### src/rtl/serial_cpu_8bit_if.sv
// Byte-wide SRAM bus between the CPU and the shared 512x8 SRAM.
// The CPU drives the address/control side (master); the memory/top-level
// mux drives the read-data side (slave). There is no ready: the SRAM
// always answers one cycle after an access, so enable alone qualifies a
// request and the is_i_addr select decides which address/data pair is live.
interface serial_cpu_8bit_if;
    logic       enable;
    logic       is_i_addr;
    logic [8:0] i_addr;
    logic [7:0] i_datain;
    logic [8:0] d_addr;
    logic [7:0] d_datain;
    logic       d_we;
    logic [7:0] d_dataout;

    modport master (
        output enable, is_i_addr, i_addr, d_addr, d_we, d_dataout,
        input  i_datain, d_datain
    );

    modport slave (
        input  enable, is_i_addr, i_addr, d_addr, d_we, d_dataout,
        output i_datain, d_datain
    );
endinterface

### src/rtl/serial_cpu_8bit.sv
// Multi-cycle CPU with 16-bit instructions and eight 16-bit registers.
// Every 16-bit word moves as two byte accesses (low at 2*addr, high at
// 2*addr+1) over a shared byte SRAM with one cycle of read latency.
module serial_cpu_8bit #(
    parameter int DEFAULT_PC_ADDR = 16
) (
    input  logic               clk,
    input  logic               rst_n,
    input  logic               start,
    output logic               nxt,
    serial_cpu_8bit_if.master  bus,
    output logic [3:0]         dbg_state,
    output logic [7:0]         dbg_pc,
    output logic [2:0]         dbg_flags   // {Z, N, C}
);
    typedef enum logic [3:0] {
        S_IDLE = 4'd0,  S_F0 = 4'd1,  S_F1 = 4'd2,  S_F2 = 4'd3,
        S_EX   = 4'd4,  S_M0 = 4'd5,  S_M1 = 4'd6,  S_M2 = 4'd7,
        S_WB   = 4'd8,  S_S0 = 4'd9,  S_S1 = 4'd10, S_HALT = 4'd11
    } state_t;

    localparam logic [4:0] OP_NOP  = 5'b00000, OP_HALT = 5'b00001;
    localparam logic [4:0] OP_LOAD = 5'b00010, OP_STORE = 5'b00011;
    localparam logic [4:0] OP_SLL  = 5'b00100, OP_SRL  = 5'b00110;
    localparam logic [4:0] OP_ADD  = 5'b01000, OP_ADDI = 5'b01001;
    localparam logic [4:0] OP_SUB  = 5'b01010, OP_SUBI = 5'b01011;
    localparam logic [4:0] OP_CMP  = 5'b01100, OP_AND  = 5'b01101;
    localparam logic [4:0] OP_OR   = 5'b01110, OP_XOR  = 5'b01111;
    localparam logic [4:0] OP_SET  = 5'b10100, OP_JUMP = 5'b11000;
    localparam logic [4:0] OP_BZ   = 5'b11010, OP_BNZ  = 5'b11011;
    localparam logic [4:0] OP_BN   = 5'b11100, OP_BNN  = 5'b11101;
    localparam logic [4:0] OP_BC   = 5'b11110, OP_BNC  = 5'b11111;

    localparam logic [7:0] PC_START = 8'(DEFAULT_PC_ADDR);

    state_t      state, next_state;
    logic [7:0]  pc;
    logic [15:0] ir;
    logic [15:0] dword;
    logic [15:0] regs [8];
    logic        flag_z, flag_n, flag_c;

    // Instruction fields
    logic [4:0]  op;
    logic [2:0]  r1, r2, r3;
    logic [3:0]  val3;
    logic [7:0]  imm;
    logic [15:0] a1, a2, a3;
    logic [7:0]  ea;

    assign op   = ir[15:11];
    assign r1   = ir[10:8];
    assign r2   = ir[6:4];
    assign r3   = ir[2:0];
    assign val3 = ir[3:0];
    assign imm  = ir[7:0];
    assign a1   = regs[r1];
    assign a2   = regs[r2];
    assign a3   = regs[r3];
    // Registers do not change during M*/S* states, so ea can stay combinational.
    assign ea   = a2[7:0] + {4'd0, val3};

    // Execute-stage results, consumed by the datapath register at the end of EX
    logic [16:0] alu_res;
    logic        alu_wr, flag_wr, br_taken;
    logic [7:0]  br_target;

    // Decode and compute ALU result, flag update and branch decision
    always_comb begin
        alu_res   = '0;
        alu_wr    = 1'b0;
        flag_wr   = 1'b0;
        br_taken  = 1'b0;
        br_target = a1[7:0] + imm;
        case (op)
            OP_ADD:  begin alu_res = {1'b0, a2} + {1'b0, a3};       alu_wr = 1'b1; flag_wr = 1'b1; end
            OP_ADDI: begin alu_res = {1'b0, a1} + {9'd0, imm};      alu_wr = 1'b1; flag_wr = 1'b1; end
            OP_SUB:  begin alu_res = {1'b0, a2} - {1'b0, a3};       alu_wr = 1'b1; flag_wr = 1'b1; end
            OP_SUBI: begin alu_res = {1'b0, a1} - {9'd0, imm};      alu_wr = 1'b1; flag_wr = 1'b1; end
            OP_CMP:  begin alu_res = {1'b0, a2} - {1'b0, a3};                      flag_wr = 1'b1; end
            OP_AND:  begin alu_res = {1'b0, a2 & a3};               alu_wr = 1'b1; flag_wr = 1'b1; end
            OP_OR:   begin alu_res = {1'b0, a2 | a3};               alu_wr = 1'b1; flag_wr = 1'b1; end
            OP_XOR:  begin alu_res = {1'b0, a2 ^ a3};               alu_wr = 1'b1; flag_wr = 1'b1; end
            OP_SLL:  begin alu_res = {1'b0, a2 << val3};            alu_wr = 1'b1; flag_wr = 1'b1; end
            OP_SRL:  begin alu_res = {1'b0, a2 >> val3};            alu_wr = 1'b1; flag_wr = 1'b1; end
            OP_SET:  begin alu_res = {9'd0, imm};                   alu_wr = 1'b1; end
            OP_JUMP: begin br_taken = 1'b1; br_target = imm; end
            OP_BZ:   br_taken = flag_z;
            OP_BNZ:  br_taken = !flag_z;
            OP_BN:   br_taken = flag_n;
            OP_BNN:  br_taken = !flag_n;
            OP_BC:   br_taken = flag_c;
            OP_BNC:  br_taken = !flag_c;
            default: ;
        endcase
    end

    // State register
    always_ff @(posedge clk or negedge rst_n) begin
        if (!rst_n) state <= S_IDLE;
        else        state <= next_state;
    end

    // Next-state logic; start only matters when idle or halted
    always_comb begin
        next_state = state;
        case (state)
            S_IDLE, S_HALT: if (start) next_state = S_F0;
            S_F0: next_state = S_F1;
            S_F1: next_state = S_F2;
            S_F2: next_state = S_EX;
            S_EX: begin
                case (op)
                    OP_HALT:  next_state = S_HALT;
                    OP_LOAD:  next_state = S_M0;
                    OP_STORE: next_state = S_S0;
                    default:  next_state = S_F0;
                endcase
            end
            S_M0: next_state = S_M1;
            S_M1: next_state = S_M2;
            S_M2: next_state = S_WB;
            S_WB: next_state = S_F0;
            S_S0: next_state = S_S1;
            S_S1: next_state = S_F0;
            default: next_state = S_IDLE;
        endcase
    end

    // Bus outputs decoded purely from state so reset removes d_we at once
    always_comb begin
        bus.enable    = 1'b0;
        bus.is_i_addr = 1'b1;
        bus.i_addr    = '0;
        bus.d_addr    = '0;
        bus.d_we      = 1'b0;
        bus.d_dataout = '0;
        nxt           = 1'b0;
        case (state)
            S_F0:       begin bus.enable = 1'b1; bus.i_addr = {pc, 1'b0}; end
            S_F1, S_F2: begin bus.enable = 1'b1; bus.i_addr = {pc, 1'b1}; end
            S_EX, S_WB: bus.enable = 1'b1;
            S_M0:       begin bus.enable = 1'b1; bus.is_i_addr = 1'b0; bus.d_addr = {ea, 1'b0}; end
            S_M1, S_M2: begin bus.enable = 1'b1; bus.is_i_addr = 1'b0; bus.d_addr = {ea, 1'b1}; end
            S_S0: begin
                bus.enable = 1'b1; bus.is_i_addr = 1'b0;
                bus.d_addr = {ea, 1'b0}; bus.d_we = 1'b1; bus.d_dataout = a1[7:0];
            end
            S_S1: begin
                bus.enable = 1'b1; bus.is_i_addr = 1'b0;
                bus.d_addr = {ea, 1'b1}; bus.d_we = 1'b1; bus.d_dataout = a1[15:8];
            end
            S_HALT: nxt = 1'b1;
            default: ;
        endcase
    end

    // Datapath: PC, instruction latch, load buffer, register file and flags
    always_ff @(posedge clk or negedge rst_n) begin
        if (!rst_n) begin
            pc     <= '0;
            ir     <= '0;
            dword  <= '0;
            flag_z <= 1'b0;
            flag_n <= 1'b0;
            flag_c <= 1'b0;
            for (int i = 0; i < 8; i++) regs[i] <= '0;
        end else begin
            case (state)
                S_IDLE, S_HALT: if (start) pc <= PC_START;
                S_F1: ir[7:0]  <= bus.i_datain;
                S_F2: ir[15:8] <= bus.i_datain;
                S_EX: begin
                    pc <= br_taken ? br_target : pc + 8'd1;
                    if (alu_wr) regs[r1] <= alu_res[15:0];
                    if (flag_wr) begin
                        flag_z <= (alu_res[15:0] == 16'd0);
                        flag_n <= alu_res[15];
                        flag_c <= alu_res[16];
                    end
                end
                S_M1: dword[7:0]  <= bus.d_datain;
                S_M2: dword[15:8] <= bus.d_datain;
                S_WB: regs[r1] <= dword;
                default: ;
            endcase
        end
    end

    assign dbg_state = state;
    assign dbg_pc    = pc;
    assign dbg_flags = {flag_z, flag_n, flag_c};
endmodule

### src/flat_wrapper.sv
// flat-port wrapper written by rule: the top's interface ports become plain ports
module serial_cpu_8bit_flat 
#(
    parameter int DEFAULT_PC_ADDR = 16
)
  (clk, rst_n, start, nxt, dbg_state, dbg_pc, dbg_flags, bus_enable, bus_is_i_addr, bus_i_addr, bus_d_addr, bus_d_we, bus_d_dataout, bus_i_datain, bus_d_datain);
  serial_cpu_8bit_if bus_i ();
  input  logic clk;
  input  logic rst_n;
  input  logic start;
  output logic nxt;
  output logic [3:0] dbg_state;
  output logic [7:0] dbg_pc;
  output logic [2:0] dbg_flags;
  output wire logic [$bits(bus_i.enable)-1:0] bus_enable;
  output wire logic [$bits(bus_i.is_i_addr)-1:0] bus_is_i_addr;
  output wire logic [$bits(bus_i.i_addr)-1:0] bus_i_addr;
  output wire logic [$bits(bus_i.d_addr)-1:0] bus_d_addr;
  output wire logic [$bits(bus_i.d_we)-1:0] bus_d_we;
  output wire logic [$bits(bus_i.d_dataout)-1:0] bus_d_dataout;
  input wire logic [$bits(bus_i.i_datain)-1:0] bus_i_datain;
  input wire logic [$bits(bus_i.d_datain)-1:0] bus_d_datain;
  assign bus_enable = bus_i.enable;
  assign bus_is_i_addr = bus_i.is_i_addr;
  assign bus_i_addr = bus_i.i_addr;
  assign bus_d_addr = bus_i.d_addr;
  assign bus_d_we = bus_i.d_we;
  assign bus_d_dataout = bus_i.d_dataout;
  assign bus_i.i_datain = bus_i_datain;
  assign bus_i.d_datain = bus_d_datain;
  serial_cpu_8bit #(.DEFAULT_PC_ADDR(DEFAULT_PC_ADDR)) u_core (.clk(clk), .rst_n(rst_n), .start(start), .nxt(nxt), .bus(bus_i), .dbg_state(dbg_state), .dbg_pc(dbg_pc), .dbg_flags(dbg_flags));
endmodule
### config.mk
export PLATFORM = asap7
export DESIGN_NAME = serial_cpu_8bit_flat
export DESIGN_NICKNAME = d
export VERILOG_FILES = /design/src/rtl/serial_cpu_8bit_if.sv /design/src/rtl/serial_cpu_8bit.sv /design/src/flat_wrapper.sv
export SDC_FILE = /design/constraint.sdc
export NUM_CORES = 1
export LEC_CHECK = 0
export BUFFER_PORTS_ARGS = -buffer_cell BUFx2_ASAP7_75t_R
export CAP_MARGIN = 20
export CORE_UTILIZATION = 56
export CORNER = BC
export CTS_CLUSTER_DIAMETER = 50
export DETAILED_ROUTE_END_ITERATION = 12
export GPL_TIMING_DRIVEN = 0
export PLACE_DENSITY = 0.83
export SLEW_MARGIN = 10
export SYNTH_ARGS = -nofsm -noshare
export SYNTH_HDL_FRONTEND = slang
export SYNTH_SLANG_ARGS = --single-unit
### constraint.sdc
# times in ps, capacitances in fF
create_clock -name clk -period 700 [get_ports clk]
set_clock_uncertainty 10 [all_clocks]
set_input_delay 210 -clock clk [delete_from_list [all_inputs] [get_ports clk]]
set_output_delay 210 -clock clk [all_outputs]
set_load 0.5 [all_outputs]
# Word level (Yosys, flattened, before mapping)
# Index checks and enable logic that the tools add are counted.
dict set report word_totals {
  regBits 175
  in_bits 19
}
dict set report classes {
  add_sub_neg 7
  order_cmp 4
  n_eq_ne 34
  shift 2
  n_mux 33
  bitwise 6
  reduce_logical 22
}
# cell count
set ops {}
lappend ops {{$bwmux W128} 2}
lappend ops {{$pmux W128 S2} 1}
lappend ops {{$pmux W17 S10} 1}
lappend ops {{$bmux W16 S3} 3}
lappend ops {{$mux W128} 1}
lappend ops {{$mux W16} 7}
lappend ops {{$demux W16 S3} 1}
lappend ops {{$eq A5 B4 Y1 const B} 8}
lappend ops {{$eq A5 B5 Y1 const B} 8}
lappend ops {{$pmux W4 S10} 1}
lappend ops {{$pmux W9 S2} 2}
lappend ops {{$pmux W8 S2} 2}
lappend ops {{$reduce_or A10 Y1} 3}
lappend ops {{$mux W8} 3}
lappend ops {{$add A16 B16 Y17} 1}
lappend ops {{$add A16 B8 Y17} 1}
lappend ops {{$sub A16 B16 Y17} 1}
lappend ops {{$sub A16 B8 Y17} 1}
lappend ops {{$and A16 B16 Y16} 1}
lappend ops {{$eq A4 B3 Y1 const B} 4}
lappend ops {{$eq A4 B4 Y1 const B} 4}
lappend ops {{$logic_not A16 Y1} 1}
lappend ops {{$or A16 B16 Y16} 1}
lappend ops {{$shl A16 B4 Y16} 1}
lappend ops {{other kinds (27)} 49}

# Longest topological paths before layout
# Gate-level depths: netlist of the first run.
dict set report logic_depth {
  depth_word 9
  ltp_mapped 22
}

# Worst setup path before layout of the first run
# Ideal clock, no wire load.
dict set report synth_timing {
  path_kind {register -> output}
  start {register u_core.ir[1]}
  end {output bus_d_addr[8]}
  t_arrival_ps 362.4
  slack_ps 117.6
  stages_incl_launch_ff 17
  cell_sequence {DFFASRHQNx1 > BUFx6f > INVx1 > BUFx2 > BUFx2 > BUFx2 > BUFx2 > BUFx2 > FAx1 > FAx1 > INVx1 > FAx1 > AND3x1 > AND2x2 > NAND2x1 > XNOR2x2 > AND2x2}
}
dict set report synth_between {
  elab_chain_len 2
}
# item line_no
set synth_lines {}
lappend synth_lines {{start: declaration} serial_cpu_8bit.sv:38} ;# logic [15:0] ir;
lappend synth_lines {{start signal: assignment} serial_cpu_8bit.sv:171} ;# S_F1: ir[7:0] <= bus.i_datain;
lappend synth_lines {{$add A8 B4 Y8} serial_cpu_8bit.sv:61} ;# assign ea = a2[7:0] + {4'd0, val3};
lappend synth_lines {{$pmux W9 S2} serial_cpu_8bit.sv:139} ;# case (state)
lappend synth_lines {{end: declaration} flat_wrapper.sv:18} ;# output wire logic [$bits(bus_i.d_addr)-1:0] bus_d_addr;
# Every way passes these cells.

# Worst setup path in the final report of the first run
dict set report layout_timing {
  start {register u_core.ir[4]}
  end {output bus_d_addr[8]}
}
dict set report layout_between {
  elab_chain_len 6
}
# item line_no
set layout_lines {}
lappend layout_lines {{$not A3 Y4 (not written as such)} serial_cpu_8bit.sv:58} ;# assign a2 = regs[r2];
lappend layout_lines {{$bmux W16 S3} serial_cpu_8bit.sv:58}
lappend layout_lines {{$mux W16 (not written as such) (2 in series)} serial_cpu_8bit.sv:58}
lappend layout_lines {{$add A8 B4 Y8} serial_cpu_8bit.sv:61}
lappend layout_lines {{$pmux W9 S2} serial_cpu_8bit.sv:139}
# Every way passes these cells. The select of a mux whose other input is x is not followed.

==> out/results.ini, run 1 <==
[layout]
drive_above_1_share_pct = 35.1
multi_input_area_sq_um = 180
ff_latch_area_sq_um = 66.3
syn_to_final_growth_pct = 10.1
antenna_cells = 0
final_net_count = 2509
fillerInstances = 2393

[sta]
tightest_slew_ps = 186
final.setup.tns_ps = 0
setup_violations = 0
min_period_ps = 694
timing_hold_violations_final = 0
rsz0062_at_grt = no
slew_violations = 0
fmax_ghz = 1.44
worst_slack_ps = 5.99
slew-limit-headroom_pct = 41.9
min_period_over_period_pct = 99.1

[synth]
synth-main-ff-cell = DFFASRHQNx1
yosys-top-cells-area = DFFASRHQNx1, AO21x1, OA211x2
post-synth-top-area-cell = DFFASRHQNx1
ys_ff_latch = 175
ys_types = 47
yosys-top-cells-count = AO21x1, NAND2x1, AND2x2
yosys_warnings = 1
synth_top_area_share_pct = 24.9
post-synth-top-count-cell = AO21x1
yosysSeqAreaShare_pct = 24.9
synth_area_per_cell_sq_um = 0.120
syn_inst = 2223
ys_async_sr_fraction_pct = 100
syn-cell-area_sq_um = 267

[clocking]
cts_buffer_depth = 2
cts_tree = done
insertion_delay_ps = 70
htree_levels = 4
clk_pin_slew_ps = 12
cts_hold_buf = 0
cts_buffers = 17
cts_root_buf = BUFx8
clock_sinks = 175

[worst_setup_path]
critPathCaptureType = output port
cpPeakStageDelay_ps = 46
arrival_ps = 474
critPathMostFrequentCell = FAx1
worstPathCellList = BUFx3 -> BUFx4f -> BUFx2 -> OA211x2 -> OR3x1 -> AND3x1 -> FAx1 -> FAx1 -> INVx1 -> FAx1 -> AND3x1 -> AND2x2 -> NAND2x1 -> XNOR2x2 -> AND2x2 -> BUFx2
startpoint_type = register
cp_max_fo = 10
crit_type = reg -> out
required_ps = 480
rr_worst_depth = 21
crit_slowest_cell = DFFASRHQNx1

[min_path]
hold_path_class = reg -> reg
whs_path_depth = 1

[global_route]
grt_pass1_vias = 20600
overflow = 0
grt_max_degree = 61
track_usage_pct = 17.8
grt_first_pass_wirelength_um = 12300

[detailed_routing]
ant_nets = 0
dr_wl_m4_um = 1530
routed_wl_um = 8580
drt_drc_violations_left = 0
vias_per_cell = 9.13
m3_length_um = 4140
dr.pass1.iters = 6
first_iter_violations = 706
vias = 24200
route.layer.m2.wl_um = 2440
wire_per_inst_um = 3.23

[run_status]
status = completed

[floorplan]
die_h_um = 23.8
ioPinCount = 64
start_util_pct = 56.7
rows = 80
die_w_um = 23.8
core_area_sq_um = 470
dieArea_sq_um = 568

[placement]
place_ws_ps = 50.7
dp_hpwl_um = 6940
port_buffers = 63
routabilityCongestion = 0.736

[job]
cap_violations = 0

[layer usage]
| metal | vias to the layer above | track usage [%] |
|---|---|---|
| M3 | 2864 | 36.3 |
| M5 | 20 | 5.50 |
| M6 | 2 | 0 |
| M1 | 8194 | - |
| M2 | 12700 | 37.3 |
| M7 | - | 0 |
| M4 | 442 | 7.84 |
[layout by cell type (no fill, tap or decap), types with 94 or more instances in the layout]
master / Yosys / layout
NAND2x1: 204 / 204
BUFx2: 141 / 200
DFFASRHQNx1: 175 / 175
OA211x2: 165 / 165
NOR2x1: 149 / 149
AND3x1: 94 / 94
AND2x2: 200 / 199
TIEHIx1: 1 / 175
OR3x1: 119 / 119
INVx1: 159 / 159
AO21x1: 238 / 238
[what timing repair did]
item / in CTS / in global routing
setup endpoints to repair: 2 / 2
setup buffers: 0 / 1
gates resized for setup: 0 / 2
pin swaps: 0 / 2
[worst max-delay path: cells and delay by family, from the launching register on]
| family | cells | cell delay [ps] |
|---|---|---|
| AND/OR/NAND/NOR | 6 | 130 |
| buffers and inverters | 5 | 100 |
| adder cells (fa/ha/maj) | 3 | 77 |
| flip-flops | 1 | 46 |
| AO/OA/AOI/OAI | 1 | 24 |
| XOR/XNOR | 1 | 21 |
[final timing paths]
kind / slack, ps / endpoint / from
max: 6 / bus_d_addr[8] / u_core.ir[4]
min: 37 / u_core.dbg_pc[4] / u_core.dbg_pc[4]
max reg2reg: 90 / u_core.regs[74] / u_core.ir[2]
min reg2reg: 37 / u_core.dbg_pc[4] / u_core.dbg_pc[4]
max in group asynchronous: 435 / u_core.regs[24] / rst_n
min in group asynchronous: 136 / u_core.flag_c / rst_n
[per-stage QoR]
step / util (%) / instance area (sq um) / hold WS (ps) / std cells
2_1_floorplan: - / 274 / 29.8 / 2397
3_3_place_gp: 60.3 / 284 / 35.2 / 2620
3_5_place_dp: 60.5 / 285 / 36.4 / 2623
4_1_cts: 62.5 / 294 / 36.6 / 2653
5_1_grt: 62.5 / 294 / 37.6 / 2654
6_report: 62.5 / 294 / 36.8 / 2654
[registers in the layout, summed over array words and instances, names as in the netlist]
signal	flops
u_core.dbg_state	4
u_core.flag_n	1
u_core.regs	128
u_core.dword	16
u_core.dbg_pc	8
u_core.flag_c	1
u_core.ir	16
u_core.flag_z	1
[layout make-up]
class | instances | area share, %
multi-input cells | 1723 | 61.4
flip-flops and latches | 175 | 22.6
plain buffers | 162 | 4.37
tie cells | 175 | 2.61
inverters | 160 | 2.39
repair buffers | 67 | 1.93
clock buffers | 18 | 1.87
well taps | 160 | 1.59
clock inverters | 14 | 1.26
[kinds of logic after synthesis]
kind of cell | share of synthesized area (%)
XOR/XNOR | 5.36
AO/OA/AOI/OAI | 31.5
adder cells (fa/ha/maj) | 1.33
flip-flops | 24.9
buffers and inverters | 7.49
other | 0.0164
AND/OR/NAND/NOR | 29.4
Power of run 1 is left out: the tool's default activity adds up to more than one toggle a clock period on the data nets, which glitch-free logic cannot reach.
==> run 2: changes to the inputs <==
Settings changed: ABC_AREA set to 1.
Clock period 700 ps to 840 ps, I/O delays scaled along.
==> run 2 against run 1 <==
  * Sequential share of layout area shrank 1.9 points
  * Die area grew 9.4%
  * Sequential cell count is the same
  * Register-to-register slack gained 220 ps
  * Via count grew 4.9%
  * Final cell count grew 14%
  * Utilization shrank 0.80 points
  * Largest cell class unchanged
==> out/results.ini, run 2 <==
[run_status]
status = completed

[layout]
mostFrequentLayoutCells = INVx1, NOR2x1, NAND2x1
ff_latch_area_sq_um = 66.3  ; unchanged
largest_register = u_core.regs
reg_top3 = u_core.regs x128, u_core.dword x16, u_core.ir x16
largest_reg_flops = 128  ; unchanged
fillerInstances = 2542  ; +6.2%
antenna_cells = 0  ; unchanged
final_net_count = 2870  ; +14%
syn_to_final_growth_pct = 8.89
multi_input_area_sq_um = 199  ; +10%
utilization_pct = 61.7  ; -0.80 points
layout_commonest_cell = INVx1
drive_above_1_share_pct = 17.9  ; -17 points

[sta]
timing_hold_violations_final = 0  ; unchanged
fmax_ghz = 1.32
slew_violations = 0  ; unchanged
setup_violations = 0  ; unchanged
final.setup.tns_ps = 0  ; unchanged
slew-limit-headroom_pct = 54.8  ; +13 points
holdWs_ps = 29.2  ; -7.63 ps
min_period_over_period_pct = 90.1
rsz0062_at_grt = no
tightest_slew_ps = 145  ; -41.2 ps
min_period_ps = 756

[detailed_routing]
ant_nets = 0  ; unchanged
vias_per_cell = 8.41  ; -7.9%
wire_per_inst_um = 2.93  ; -9.3%
vias = 25400  ; +4.9%
first_iter_violations = 588  ; -17%
dr.pass1.iters = 4  ; -2
drt_drc_violations_left = 0  ; unchanged
routed_wl_um = 8860  ; +3.3%

[worst_setup_path]
cpPeakStageDelay_ps = 59  ; +13 ps
crit_type = reg -> out
arrival_ps = 494  ; +20 ps
worstPathCellList = BUFx2 -> BUFx2 -> BUFx3 -> OAI21x1 -> AOI21x1 -> NOR2x1 -> INVx1 -> FAx1 -> FAx1 -> INVx1 -> FAx1 -> AND3x1 -> NAND2x1 -> OAI21x1 -> AOI21x1 -> BUFx2
startpoint_type = register
critPathCaptureType = output port
crit_slowest_cell = DFFASRHQNx1
cp_max_fo = 10  ; unchanged
required_ps = 578  ; +98 ps

[synth]
syn_inst = 2584  ; +16%
yosys_warnings = 1  ; unchanged
synthAdderAreaFrac_pct = 0.847  ; -0.48 points
ys_async_sr_fraction_pct = 100  ; unchanged
yosysSeqAreaShare_pct = 22.5  ; -2.3 points
synth_xor_area_share_pct = 2.40  ; -3.0 points
synth_top_area_share_pct = 22.5  ; -2.3 points
yosys-top-cells-count = INVx1, NOR2x1, NAND2x1
synth-main-ff-cell = DFFASRHQNx1
yosys.area_share.simple_pct = 29.0  ; -0.37 points
post-synth-top-count-cell = INVx1
ys_types = 44  ; -6.4%
post-synth-top-area-cell = DFFASRHQNx1
yosys-top-cells-area = DFFASRHQNx1, NOR2x1, OAI21x1
ys_ff_latch = 175  ; unchanged
synth_comb_area_leader = compound AO/OA/AOI/OAI gates
syn-cell-area_sq_um = 294  ; +10%
synth_compound_area_share_pct = 35.4  ; +3.9 points
synth_area_per_cell_sq_um = 0.114  ; -5.1%

[floorplan]
ioPinCount = 64  ; unchanged
die_h_um = 24.9  ; +4.6%
core_area_sq_um = 519  ; +10%
dieArea_sq_um = 621  ; +9.4%
start_util_pct = 56.7  ; -0.077 points
die_w_um = 24.9  ; +4.6%
rows = 84  ; +5.0%

[clocking]
cts_root_buf = BUFx8
cts_resized = 0  ; unchanged
cts_buffers = 17  ; unchanged
htree_levels = 4  ; unchanged
cts_hold_buf = 0  ; unchanged
clk_pin_slew_ps = 12  ; about the same
insertion_delay_ps = 72  ; +2 ps
clock_sinks = 175  ; unchanged
cts_setup_buffers = 0  ; unchanged
cts_buffer_depth = 2  ; unchanged
cts_tree = done

[global_route]
track_usage_pct = 17.1  ; -0.60 points
grt_max_degree = 66  ; +8.2%
grt_first_pass_wirelength_um = 13000  ; +5.8%
overflow = 0  ; unchanged
grt_pass1_vias = 22400  ; +8.9%

[placement]
routabilityCongestion = 0.724  ; -1.6%
port_buffers = 63  ; unchanged
dp_hpwl_um = 7250  ; +4.6%

[power]
powerDensity_nw_per_um2 = 14000
p_leak_nw = 188
vdd_drop_max_mv = 5.53

[min_path]
hold_path_class = reg -> reg

[job]
cap_violations = 0  ; unchanged

run 2: changes by cell type after synthesis, sizes merged, moves of 63 or more:
cell,delta
OAI21,+223
NOR2,+201
INV,+191
OA211,-161
NAND2,+121
AOI21,+113
OR3,-109
AND2,-90
XNOR2,-64
OAI22,+63
run 2: final timing paths:
kind / startpoint / endpoint / slack (ps) / cells past startpoint
max in group asynchronous: rst_n / u_core.flag_z / 526 / 2
worst min register to register: u_core.regs[44] / u_core.regs[44] / 29 / 1
worst min-delay path: u_core.regs[44] / u_core.regs[44] / 29 / 1
min in group asynchronous: rst_n / u_core.dword[13] / 193 / 1
worst max register to register: u_core.ir[4] / u_core.regs[78] / 315 / 21
worst max-delay path: u_core.ir[4] / bus_d_addr[8] / 84 / 16
run 2: cells by family (layout without fill, tap and decap cells):
logic type	count (synthesis)	count (layout)
other	1	175
buffers and inverters	509	606
adder cells (fa/ha/maj)	14	14
AO/OA/AOI/OAI	914	914
flip-flops	175	175
AND/OR/NAND/NOR	927	927
XOR/XNOR	44	44
run 2: power by group:
part / internal (mW) / total (mW) / switching [mW] / leakage, nW
clock network: 0.221 / 0.376 / 0.155 / 7.17
registers: 0.404 / 0.543 / 0.139 / 18.2
logic: 1.22 / 3.56 / 2.34 / 163
total: 1.85 / 4.48 / 2.63 / 188
run 2: layout make-up:
| cell class | instances | area share [%] |
|---|---|---|
| Multi-Input combinational cell | 1899 | 62.1 |
| Sequential cell | 175 | 20.7 |
| Inverter | 351 | 4.86 |
| Buffer | 158 | 4.12 |
| Tie cell | 175 | 2.39 |
| Clock buffer | 20 | 1.87 |
| Timing Repair Buffer | 65 | 1.64 |
| Tap cell | 168 | 1.53 |
| Clock inverter | 12 | 0.742 |
run 2: routing by layer:
layer	global-route usage [%]	wire, um	vias up
M1	-	-	8888
M2	36.8	2570	13500
M3	35.0	4320	2739
M4	8.34	1680	317
M5	3.67	276	19
M6	0	17	0
M7	0	0	-
run 2: worst max-delay path, delay by kind of cell, from the launching register on:
family | cells | cell delay [ps]
compound gates | 4 | 49
simple gates | 3 | 64
fa+ha+maj | 3 | 83
buf+inv | 6 | 161
flops | 1 | 59
run 2: per-stage QoR:
step	instance area, sq um	cells	worst slack [ps]	power, mW
floorplan	302	2758	223	3.56
global placement	311	2989	171	3.99
detailed placement	312	2991	165	4.04
CTS	320	3023	98.7	4.41
global route	320	3023	72.1	4.59
finish	320	3023	83.6	4.48
No activity file was read; power rests on OpenSTA's default activity.
==> run 3: changes to the inputs <==
Settings changed: CORE_ASPECT_RATIO set to 1.75.
==> run 3 against run 2 <==
  * Critical endpoint unchanged
  * Register-to-register slack better by 9 ps
  * Maximum frequency grew 1.9%
  * Non-clock buffer count unchanged
==> out/results.ini, run 3 (synthesis gave the netlist of run 2 again) <==
[clocking]
insertion_delay_ps = 70  ; -2 ps
clk_pin_slew_ps = 12  ; about the same
cts_hold_buf = 0  ; unchanged
cts_buffers = 17  ; unchanged
cts_tree = done
cts_resized = 0  ; unchanged
cts_setup_buffers = 0  ; unchanged
htree_levels = 4  ; unchanged
clock_sinks = 175  ; unchanged
cts_buffer_depth = 2  ; unchanged
cts_root_buf = BUFx8

[sta]
slew_violations = 0  ; unchanged
slew-limit-headroom_pct = 57.8  ; +3.0 points
tightest_slew_ps = 135  ; -9.69 ps
rsz0062_at_grt = no
fmax_ghz = 1.35  ; +1.9%
setup_violations = 0  ; unchanged
worst_slack_ps = 97.3  ; +13.8 ps
min_period_ps = 743  ; -13.8 ps
final.setup.tns_ps = 0  ; unchanged
timing_hold_violations_final = 0  ; unchanged
min_period_over_period_pct = 88.4  ; -1.6 points

[global_route]
track_usage_pct = 17.8  ; +0.60 points
grt_first_pass_wirelength_um = 13300  ; +2.2%
overflow = 0  ; unchanged
grt_max_degree = 65  ; -1.5%
grt_pass1_vias = 22900  ; +2.3%

[floorplan]
dieArea_sq_um = 625  ; +0.58%
core_area_sq_um = 523  ; +0.63%
die_w_um = 19.3  ; -22%
rows = 112  ; +33%
ioPinCount = 64  ; unchanged
start_util_pct = 56.3  ; -0.35 points
die_h_um = 32.3  ; +30%

[detailed_routing]
dr_wl_m4_um = 926  ; -45%
vias = 25100  ; -1.1%
routed_wl_um = 9190  ; +3.7%
drt_drc_violations_left = 0  ; unchanged
m3_length_um = 4890  ; +13%
vias_per_cell = 8.17  ; -2.9%
dr.pass1.iters = 4  ; unchanged
route.layer.m2.wl_um = 2220  ; -14%
ant_nets = 0  ; unchanged
first_iter_violations = 491  ; -16%
wire_per_inst_um = 2.98  ; +1.8%

[layout]
final_net_count = 2870  ; unchanged
multi_input_area_sq_um = 199  ; unchanged
largest_reg_flops = 128  ; unchanged
fillerInstances = 2762  ; +8.7%
largest_register = u_core.regs
reg_top3 = u_core.regs x128, u_core.dword x16, u_core.ir x16
ff_latch_area_sq_um = 66.3  ; unchanged
syn_to_final_growth_pct = 9.06
antenna_cells = 0  ; unchanged
mostFrequentLayoutCells = INVx1, NOR2x1, NAND2x1
layout_commonest_cell = INVx1
drive_above_1_share_pct = 17.9  ; unchanged

[placement]
port_buffers = 63  ; unchanged
dp_hpwl_um = 7850  ; +8.2%
routabilityCongestion = 0.718  ; -0.80%
place_ws_ps = 172  ; +6.95 ps

[worst_setup_path]
startpoint_type = register
crit_start = u_core.ir[4]
critPathCaptureType = output port
cp_max_fo = 10  ; unchanged
crit_type = reg -> out
r2r_start = u_core.ir[8]
arrival_ps = 481  ; -14 ps
required_ps = 578  ; about the same

[run_status]
status = completed

[power]
vdd_drop_max_mv = 4.64  ; -16%
powerDensity_nw_per_um2 = 13900  ; -0.80%
p_leak_nw = 187  ; -0.41%

[job]
cap_violations = 0  ; unchanged

[min_path]
min_from = u_core.regs[75]
hold_path_class = reg -> reg

## run 3: through the flow
step	cells	util [%]	hold slack [ps]	area [sq um]	total power, mW
2_1_floorplan	2758	-	27.9	302	3.56
3_3_place_gp	3045	59.9	28.8	313	4.00
3_5_place_dp	3047	60.0	29.1	314	4.05
4_1_cts	3079	61.4	29.6	321	4.40
5_1_grt	3079	61.4	30.0	321	4.56
6_report	3079	61.4	30.2	321	4.45
## run 3: critical path, cell delays in order, from the launching register on
cell and delay [ps]:
DFFASRHQNx1 56, BUFx2 35, BUFx2 35, BUFx3 29, OAI21x1 12, AOI21x1 15, NOR2x1 19, INVx1 30
FAx1 31, FAx1 25, INVx1 15, FAx1 27, AND3x1 27, NAND2x1 15, OAI21x1 13, AOI21x1 9
BUFx2 15
## run 3: layer usage
layer | GRT usage, % | vias to the layer above | part of all wire [%]
M7 | 0.989 | - | 0.71
M6 | 0.0102 | 10 | 0.022
M5 | 13.2 | 13 | 12
M4 | 2.33 | 514 | 10
M3 | 40.0 | 2312 | 53
M2 | 30.2 | 13400 | 24
M1 | - | 8888 | -
## run 3: final cells by class
type                       count  share of cell area [%]
multi-input combinational   1899                    62.0
sequential                   175                    20.7
inverter                     351                    4.85
buffer                       158                    4.11
tie                          175                    2.39
tap                          224                    2.04
clock buffer                  18                    1.68
timing repair buffer          65                    1.64
clock inverter                14                   0.586
## run 3: report_power, final
part / internal, mW / total (mW) / switching (mW)
combinational: 1.22 / 3.57 / 2.34
sequential: 0.404 / 0.534 / 0.131
clock: 0.198 / 0.346 / 0.149
total: 1.82 / 4.45 / 2.62
## run 3: worst paths after layout
| check | cells past startpoint | slack, ps | end |
|---|---|---|---|
| worst max-delay path | 16 | 97 | bus_d_addr[8] |
| worst min-delay path | 1 | 30 | u_core.regs[75] |
| worst max register to register | 19 | 323 | u_core.dbg_pc[7] |
| worst min register to register | 1 | 30 | u_core.regs[75] |
| max in group asynchronous | 3 | 469 | u_core.regs[93] |
| min in group asynchronous | 1 | 188 | u_core.ir[11] |
